## src/rtl/msk_pkg.sv

```systemverilog
// Shared MSK definitions: unmask FSM states, share layout, counter sizing.
// Used by the serial unmask block and the share encoders.
`ifndef DEFAULTSHARES
`define DEFAULTSHARES 2
`endif

package msk_pkg;

   localparam int DEFAULT_SHARES = `DEFAULTSHARES;

   typedef enum logic [1:0] {
      IDLE,
      FOLD,
      DONE
   } msk_unmask_state_t;

   function automatic int share_bit_idx(input int b, input int s, input int d);
      return b * d + s;
   endfunction

   // share counter width, never below one bit
   function automatic int idx_width(input int d);
      return (d > 1) ? $clog2(d) : 1;
   endfunction

endpackage

```

## src/rtl/msk_share_sel.sv

```systemverilog
// Combinational pick of one share (all count bits) out of a packed sharing.
// Out-of-range indices return zero.
module msk_share_sel
   import msk_pkg::*;
#(
   parameter int d     = 2,
   parameter int count = 1,
   parameter int iw    = 1
) (
   input  logic [count*d-1:0] sh,
   input  logic [iw-1:0]      idx,
   output logic [count-1:0]   sel
);

   always_comb begin
      sel = '0;
      for (int b = 0; b < count; b++) begin
         for (int s = 0; s < d; s++) begin
            if (idx == iw'(s))
               sel[b] = sh[share_bit_idx(b, s, d)];
         end
      end
   end

endmodule

```

## src/rtl/msk_unmask_serial.sv

```systemverilog
// Serial recombination of a d-share Boolean sharing, one share per cycle.
// Each consumed share is wiped from the holding register as it is folded.
module msk_unmask_serial
   import msk_pkg::*;
#(
   parameter int d     = DEFAULT_SHARES,
   parameter int count = 1
) (
   input  logic               clk,
   input  logic               rst_n,
   input  logic               in_valid,
   output logic               in_ready,
   input  logic [count*d-1:0] in_sh,
   output logic               out_valid,
   input  logic               out_ready,
   output logic [count-1:0]   out_clear,
   output logic               busy
);

   localparam int IW = idx_width(d);

   msk_unmask_state_t state_q, state_d;

   logic [count*d-1:0] sh_reg;
   logic [count-1:0]   acc;
   logic [count-1:0]   sel;
   logic [IW-1:0]      idx;
   logic               alive;
   logic               last;

   assign last = (idx == IW'(d - 1));

   msk_share_sel #(
      .d    (d),
      .count(count),
      .iw   (IW)
   ) u_sel (
      .sh (sh_reg),
      .idx(idx),
      .sel(sel)
   );

   always_comb begin
      state_d   = state_q;
      in_ready  = 1'b0;
      out_valid = 1'b0;
      unique case (state_q)
         IDLE: begin
            in_ready = alive;
            if (in_valid && alive)
               state_d = FOLD;
         end
         FOLD: begin
            if (last)
               state_d = DONE;
         end
         DONE: begin
            out_valid = 1'b1;
            if (out_ready)
               state_d = IDLE;
         end
         default: state_d = IDLE;
      endcase
   end

   // partial sums never leave the block
   assign out_clear = out_valid ? acc : '0;
   assign busy      = (state_q != IDLE);

   always_ff @(posedge clk or negedge rst_n) begin
      if (!rst_n) begin
         state_q <= IDLE;
         sh_reg  <= '0;
         acc     <= '0;
         idx     <= '0;
         alive   <= 1'b0;
      end else begin
         alive   <= 1'b1;
         state_q <= state_d;
         unique case (state_q)
            IDLE: begin
               if (in_valid && alive) begin
                  sh_reg <= in_sh;
                  acc    <= '0;
                  idx    <= '0;
               end
            end
            FOLD: begin
               acc <= acc ^ sel;
               idx <= last ? '0 : idx + 1'b1;
               for (int b = 0; b < count; b++) begin
                  for (int s = 0; s < d; s++) begin
                     if (idx == IW'(s))
                        sh_reg[share_bit_idx(b, s, d)] <= 1'b0;
                  end
               end
            end
            DONE: begin
               if (out_ready)
                  acc <= '0;
            end
            default: ;
         endcase
      end
   end

endmodule
```

## config.mk

```make
export PLATFORM = ihp-sg13g2
export DESIGN_NAME = msk_unmask_serial
export DESIGN_NICKNAME = d
export VERILOG_FILES = /design/src/rtl/msk_pkg.sv /design/src/rtl/msk_share_sel.sv /design/src/rtl/msk_unmask_serial.sv
export SDC_FILE = /design/constraint.sdc
export NUM_CORES = 1
export LEC_CHECK = 0
export ABC_AREA = 1
export BUFFER_PORTS_ARGS = -buffer_cell sg13g2_buf_2
export CAP_MARGIN = 10
export CORE_AREA = 20 20 83 86
export DETAILED_ROUTE_END_ITERATION = 6
export DIE_AREA = 0 0 103 106
export GPL_ROUTABILITY_DRIVEN = 0
export SETUP_SLACK_MARGIN = 0.4
export SYNTH_ARGS = -nofsm -noshare
export SYNTH_HDL_FRONTEND = slang
export SYNTH_SLANG_ARGS = --single-unit
export TNS_END_PERCENT = 10
```

## constraint.sdc

```tcl
create_clock -name clk -period 0.8 [get_ports clk]
set_input_delay 0.08 -clock clk [delete_from_list [all_inputs] [get_ports clk]]
set_output_delay 0.08 -clock clk [all_outputs]
set_load 0.005 [all_outputs]
```

==> results of run 1 <==
==> cell usage in the layout, fill, tap and decap left out <==
cell type        count
sg13g2_nand2_2       3
sg13g2_a21oi_1       1
sg13g2_inv_2         1
sg13g2_buf_1         2
sg13g2_nor3_1        1
sg13g2_inv_4         2
sg13g2_tiehi         1
sg13g2_nand3_1       4
sg13g2_nor2b_1       1
sg13g2_buf_2        12
sg13g2_inv_1         3
sg13g2_nand2b_1      1
sg13g2_a21o_1        1
sg13g2_dfrbpq_2      2
sg13g2_nor2_2        3
sg13g2_dfrbpq_1      5
sg13g2_nand2_1      15
==> kinds of logic after synthesis <==
group,synth area share
AOI/OAI and AO/OA,0.0335
buffers and inverters,0.0615
DFF,0.528
other,0.0112
and+or+nand+nor,0.366
==> path summary, 6_finish.rpt <==
kind                            start          to  cells past startpoint
min                          in_sh[0]   sh_reg[0]                      3
max in group asynchronous       rst_n   sh_reg[1]                      1
max                        state_q[0]        busy                      4
min in group asynchronous       rst_n  state_q[1]                      1
max reg2reg                state_q[1]   sh_reg[0]                      5
min reg2reg                 sh_reg[1]   sh_reg[1]                      2
==> worst max-delay path, cell delays in order, from the launching register on <==
cell and delay, ns:
sg13g2_dfrbpq_2 0.21, sg13g2_inv_4 0.04, sg13g2_nand2_2 0.06, sg13g2_buf_1 0.08
sg13g2_buf_2 0.07
==> stage by stage <==
step / cell area (um^2) / util / std cells / hold slack (ns)
6_report: 782 / 0.207 / 58 / 0.0931
5_1_grt: 782 / 0.207 / 58 / 0.0909
4_1_cts: 775 / 0.205 / 57 / 0.0900
3_5_place_dp: 735 / 0.195 / 52 / 0.252
3_3_place_gp: 735 / 0.195 / 52 / 0.250
2_1_floorplan: 653 / - / 43 / 0.177
==> area by class of cell <==
cell class              count  area, um^2  area share
clock buffers               3        27.2      0.0348
clock inverters             1        5.44     0.00696
inverters                   5        39.9      0.0510
multi-input cells          30         259       0.332
flip-flops and latches      7         347       0.443
tie cells                   1        7.26     0.00928
repair buffers             11        96.2       0.123
==> what timing repair did <==
| action | 4_1_cts | 5_1_grt |
|---|---|---|
| setup endpoints to repair | 10 | 10 |
| hold buffers | 0 | 0 |
| setup buffers | 1 | 1 |
| pin swaps | 0 | 1 |
==> metal layers <==
metal	track usage	vias to the layer above
Metal5	0	-
Metal4	0	0
Metal3	0.0319	2
Metal2	0.0359	113
Metal1	-	165
==> power by group through the flow <==
stage,Combinational (W),Sequential (W),Clock [W]
4_1_cts,0.000378,0.000723,0.000162
2_1_floorplan,0.000248,0.000722,0
3_3_place_gp,0.000352,0.000734,0
3_5_place_dp,0.000362,0.000735,0
5_1_grt,0.000444,0.000732,0.000180
6_report,0.000385,0.000721,0.000159
==> qor.csv, run 1 <==
metric;value;unit
Yosys top cell by area;sg13g2_dfrbpq_1;
Worst Path Arrival;0.61;ns
worst slew margin relative to its limit;0.959;
total power consumption of the routed design;0.00126;W
worst-case register-to-register setup slack;0.13;ns
cells resized by post-CTS repair;0;
synthesized instance count;43;
RSZ-0062 raised after global routing;yes;
pin count of the biggest net entering global routing;8;
number of max-capacitance violations reported;0;
top area cells in the synthesized netlist;sg13g2_dfrbpq_1, sg13g2_nand2_1, sg13g2_nand3_1;
total gr overflow;0;
proportion of synthesized chip area in sequential cells;0.528;
number of antenna diodes;0;
Syn Area/Cell;15.1;um^2
cell with the most instances after synthesis;sg13g2_nand2_1;
Die ar.;10900;um^2
net switching share of the total power;0.283;
power density over the cells;1620;nW/um^2
clock tree sinks;7;
Total GRT Usage;0.0169;
Post-layout nets;65;
number of different library cells in the post-synthesis netlist;14;
number of top-level pins;10;
result of the run;finished clean;
leading post-synthesis cells by instance count;sg13g2_nand2_1, sg13g2_dfrbpq_1, sg13g2_nand3_1;
routed wire length on Metal3;542;um
Filler Cell Count;281;
worst-margin pin slew;0.103;ns
final total negative setup slack;0;ns
Routed Metal4 length;3;um
total count of hold-check failures in the final report;0;
area overhead of the layout relative to synthesis;20.4;%
number of remaining DRC errors;0;
classification of the worst setup path;reg -> out;
top flip-flop cell by instance count after synthesis;sg13g2_dfrbpq_1;
Max rail drop VDD;15.5;mV
clock share of power;0.126;
vertical extent of the die;106;um
insertion delay to the later sink of the worst-skew pair;0.15;ns
share of cells above drive strength 1;0.397;
count of final setup violators;0;
wire length of the first global-routing pass;1.85;mm
sum of net half-perimeters after detailed placement;930;um
highest layer used for signal routing;Metal4;
violation count after the first detailed-route iteration;20;
post-route ant nets;0;
final count of pins violating max slew;0;
router iterations before antenna repair;4;
buffers from clock root to sink, at most;2;
clock-pin transition on the worst setup and hold timing paths;0.05;ns
sequential share of power;0.570;
worst min path class;in -> reg;
net switching power figure;0.000358;W
final worst-path cycle share;0.861;
Synthesized Nets;49;
element type at the critical path end;output port;
data required time of the critical path;0.72;ns
max-fanout violation count;0;
Post-Place Setup Slack;0.144;ns
Fmax achieved;1.45;GHz
area share of the leading cell type in the synthesized netlist;0.528;
sort of element at the start of the critical path;flip-flop;
Warnings, synthesis;1;
htree depth;1;
TritonCTS buffer count;3;
Netlist Area Pre-Place;650;um^2
Clock Tree Root;sg13g2_buf_2;
Buffers on Ports;9;
vias in the first global route;330;
wire length on Metal2;587;um
TritonCTS clock tree;built;
cell-internal power;0.000907;W
number of standard-cell rows in the floorplan;16;
post-route clock skew;0.000430;ns
leakage power figure;188;nW
Total Routed Length;1.13;mm
routed wire length per instance;19.6;um
Min Clock Period, post-route;0.689;ns
critical path fanouts, max;3;
total number of vias;280;
count of inserted tapcells;0;
initial antenna violation count;0;
relative contribution of combinational cells to total power;0.304;
total of flip-flops plus latches after synthesis;7;
Initial Util;0.172;
worst setup slack after layout;0.111;ns
Floorplan Core Area;3770;um^2
x dimension of the die;103;um
Via density;4.83;
Power figures use the tool's default switching activity.
==> run 2, diff against run 1 <==
--- a/config.mk
+++ b/config.mk
@@ -9,6 +9,7 @@
 export BUFFER_PORTS_ARGS = -buffer_cell sg13g2_buf_2
 export CAP_MARGIN = 10
 export CORE_AREA = 20 20 83 86
+export CTS_BUF_LIST = sg13g2_buf_8
 export DETAILED_ROUTE_END_ITERATION = 6
 export DIE_AREA = 0 0 103 106
 export GPL_ROUTABILITY_DRIVEN = 0
==> qor.csv, run 2 (synthesized netlist as in run 1, its figures left out) <==
metric;value;unit
vertical extent of the die;106;um
Initial Util;0.172;
htree depth;1;
Filler Cell Count;277;
worst min path class;in -> reg;
Min Clock Period, post-route;0.656;ns
final total negative setup slack;0;ns
final worst-path cycle share;0.820;
sort of element at the start of the critical path;flip-flop;
wire length on Metal2;628;um
share of cells above drive strength 1;0.417;
post-route clock skew;0.0000728;ns
insertion delay to the later sink of the worst-skew pair;0.12;ns
sequential cell area in the final layout;347;um^2
initial antenna violation count;0;
number of standard-cell rows in the floorplan;16;
Clock Tree Root;sg13g2_buf_8;
most frequent standard cell in the layout excluding fill and tap cells;sg13g2_nand2_1;
router iterations before antenna repair;4;
number of antenna diodes;0;
RSZ-0062 raised after global routing;yes;
area overhead of the layout relative to synthesis;31.6;%
element type at the critical path end;flip-flop;
x dimension of the die;103;um
final count of pins violating max slew;0;
worst slew margin relative to its limit;0.959;
Worst Path Arrival;0.66;ns
wire length of the first global-routing pass;1.83;mm
max-fanout violation count;0;
Routed Metal4 length;0;um
Max rail drop VDD;16.3;mV
pin count of the biggest net entering global routing;8;
number of max-capacitance violations reported;0;
Total Routed Length;1.16;mm
leakage power figure;185;nW
power density over the cells;1790;nW/um^2
beginning of the critical path;state_q[1];
result of the run;finished clean;
total area of multi-input combinational cells;267;um^2
buffers from clock root to sink, at most;2;
total power consumption of the routed design;0.00153;W
routed wire length per instance;19.4;um
R2R depth;5;
core occupancy in the finished layout;0.226;
worst-case register-to-register setup slack;0.14;ns
Buffers on Ports;9;
critical path fanouts, max;3;
TritonCTS buffer count;3;
classification of the worst setup path;reg -> reg;
violation count after the first detailed-route iteration;14;
Post-Place Setup Slack;0.144;ns
hold path startpoint;in_sh[0];
vias in the first global route;318;
routed wire length on Metal3;536;um
Fmax achieved;1.52;GHz
highest-count cells in the layout ignoring fill and taps;sg13g2_nand2_1, sg13g2_buf_2, sg13g2_dfrbpq_1, sg13g2_nand3_1;
total count of hold-check failures in the final report;0;
data required time of the critical path;0.81;ns
Die ar.;10900;um^2
origin of the critical flop-to-flop path;state_q[1];
clock-pin transition on the worst setup and hold timing paths;0.02;ns
total of hold buffers inserted after clock tree synthesis;0;
worst reg2reg path endpoint;sh_reg[0];
number of remaining DRC errors;0;
count of final setup violators;0;
total gr overflow;0;
CP endpoint;sh_reg[0];
highest layer used for signal routing;Metal3;
Post-layout nets;67;
Total GRT Usage;0.0169;
worst-margin pin slew;0.104;ns
count of inserted tapcells;0;
total number of vias;285;
number of top-level pins;10;
TritonCTS clock tree;built;
worst-case hold slack;0.127;ns
post-route ant nets;0;
sum of net half-perimeters after detailed placement;930;um
Floorplan Core Area;3770;um^2
clock tree sinks;7;
Via density;4.75;
worst setup slack after layout;0.144;ns
==> run 2: changes by cell type in the layout (fill, tap and decap cells not counted), sizes merged <==
cell  previous run  this run
buf             14        16
==> run 2: how the worst min path moves through the flow <==
| stage | endpoint | slack, ns | cells after the start |
|---|---|---|---|
| 3_3_place_gp | sh_reg[0] | 0.25 | 3 |
| 3_5_place_dp | sh_reg[1] | 0.25 | 3 |
| 6_report | sh_reg[0] | 0.13 | 3 |
| 2_1_floorplan | acc | 0.18 | 0 |
| 4_1_cts | sh_reg[1] | 0.12 | 3 |
| 5_1_grt | sh_reg[0] | 0.13 | 3 |
==> run 2: stage by stage <==
step | instance area [um^2] | instances
final | 855 | 60
after global placement | 735 | 52
after CTS | 818 | 56
after floorplan | 653 | 43
after detailed placement | 735 | 52
after global routing | 855 | 60
==> run 2: power by group <==
group          switching [W]  total (W)  internal [W]
sequential         0.0000635   0.000726      0.000662
combinational       0.000227   0.000419      0.000193
clock               0.000103   0.000382      0.000279
total               0.000393    0.00153       0.00113
==> run 2: worst max-delay path, stage by stage (launching register included) <==
cell and delay [ns]:
sg13g2_dfrbpq_2 0.19, sg13g2_buf_4 0.08, sg13g2_nor2_2 0.09, sg13g2_nand2_2 0.08
sg13g2_nand3_1 0.06, sg13g2_nand2_1 0.04
==> run 2: repair_timing <==
action                     CTS  global route
pin swaps                    1             2
setup endpoints to repair   10            10
hold endpoints to repair     0             0
setup buffers                0             4
resized for setup            1             0
==> run 2: area by class of cell <==
cell class | instances | share of cell area
inverters | 5 | 0.0467
flip-flops and latches | 7 | 0.406
repair buffers | 13 | 0.138
tie cells | 1 | 0.00849
clock inverters | 1 | 0.00637
multi-input cells | 30 | 0.312
clock buffers | 3 | 0.0828
==> run 2: routing by layer <==
layer	up-vias	global-route usage
Metal5	-	0
Metal4	0	0
Metal3	0	0.0313
Metal2	114	0.0368
Metal1	171	-
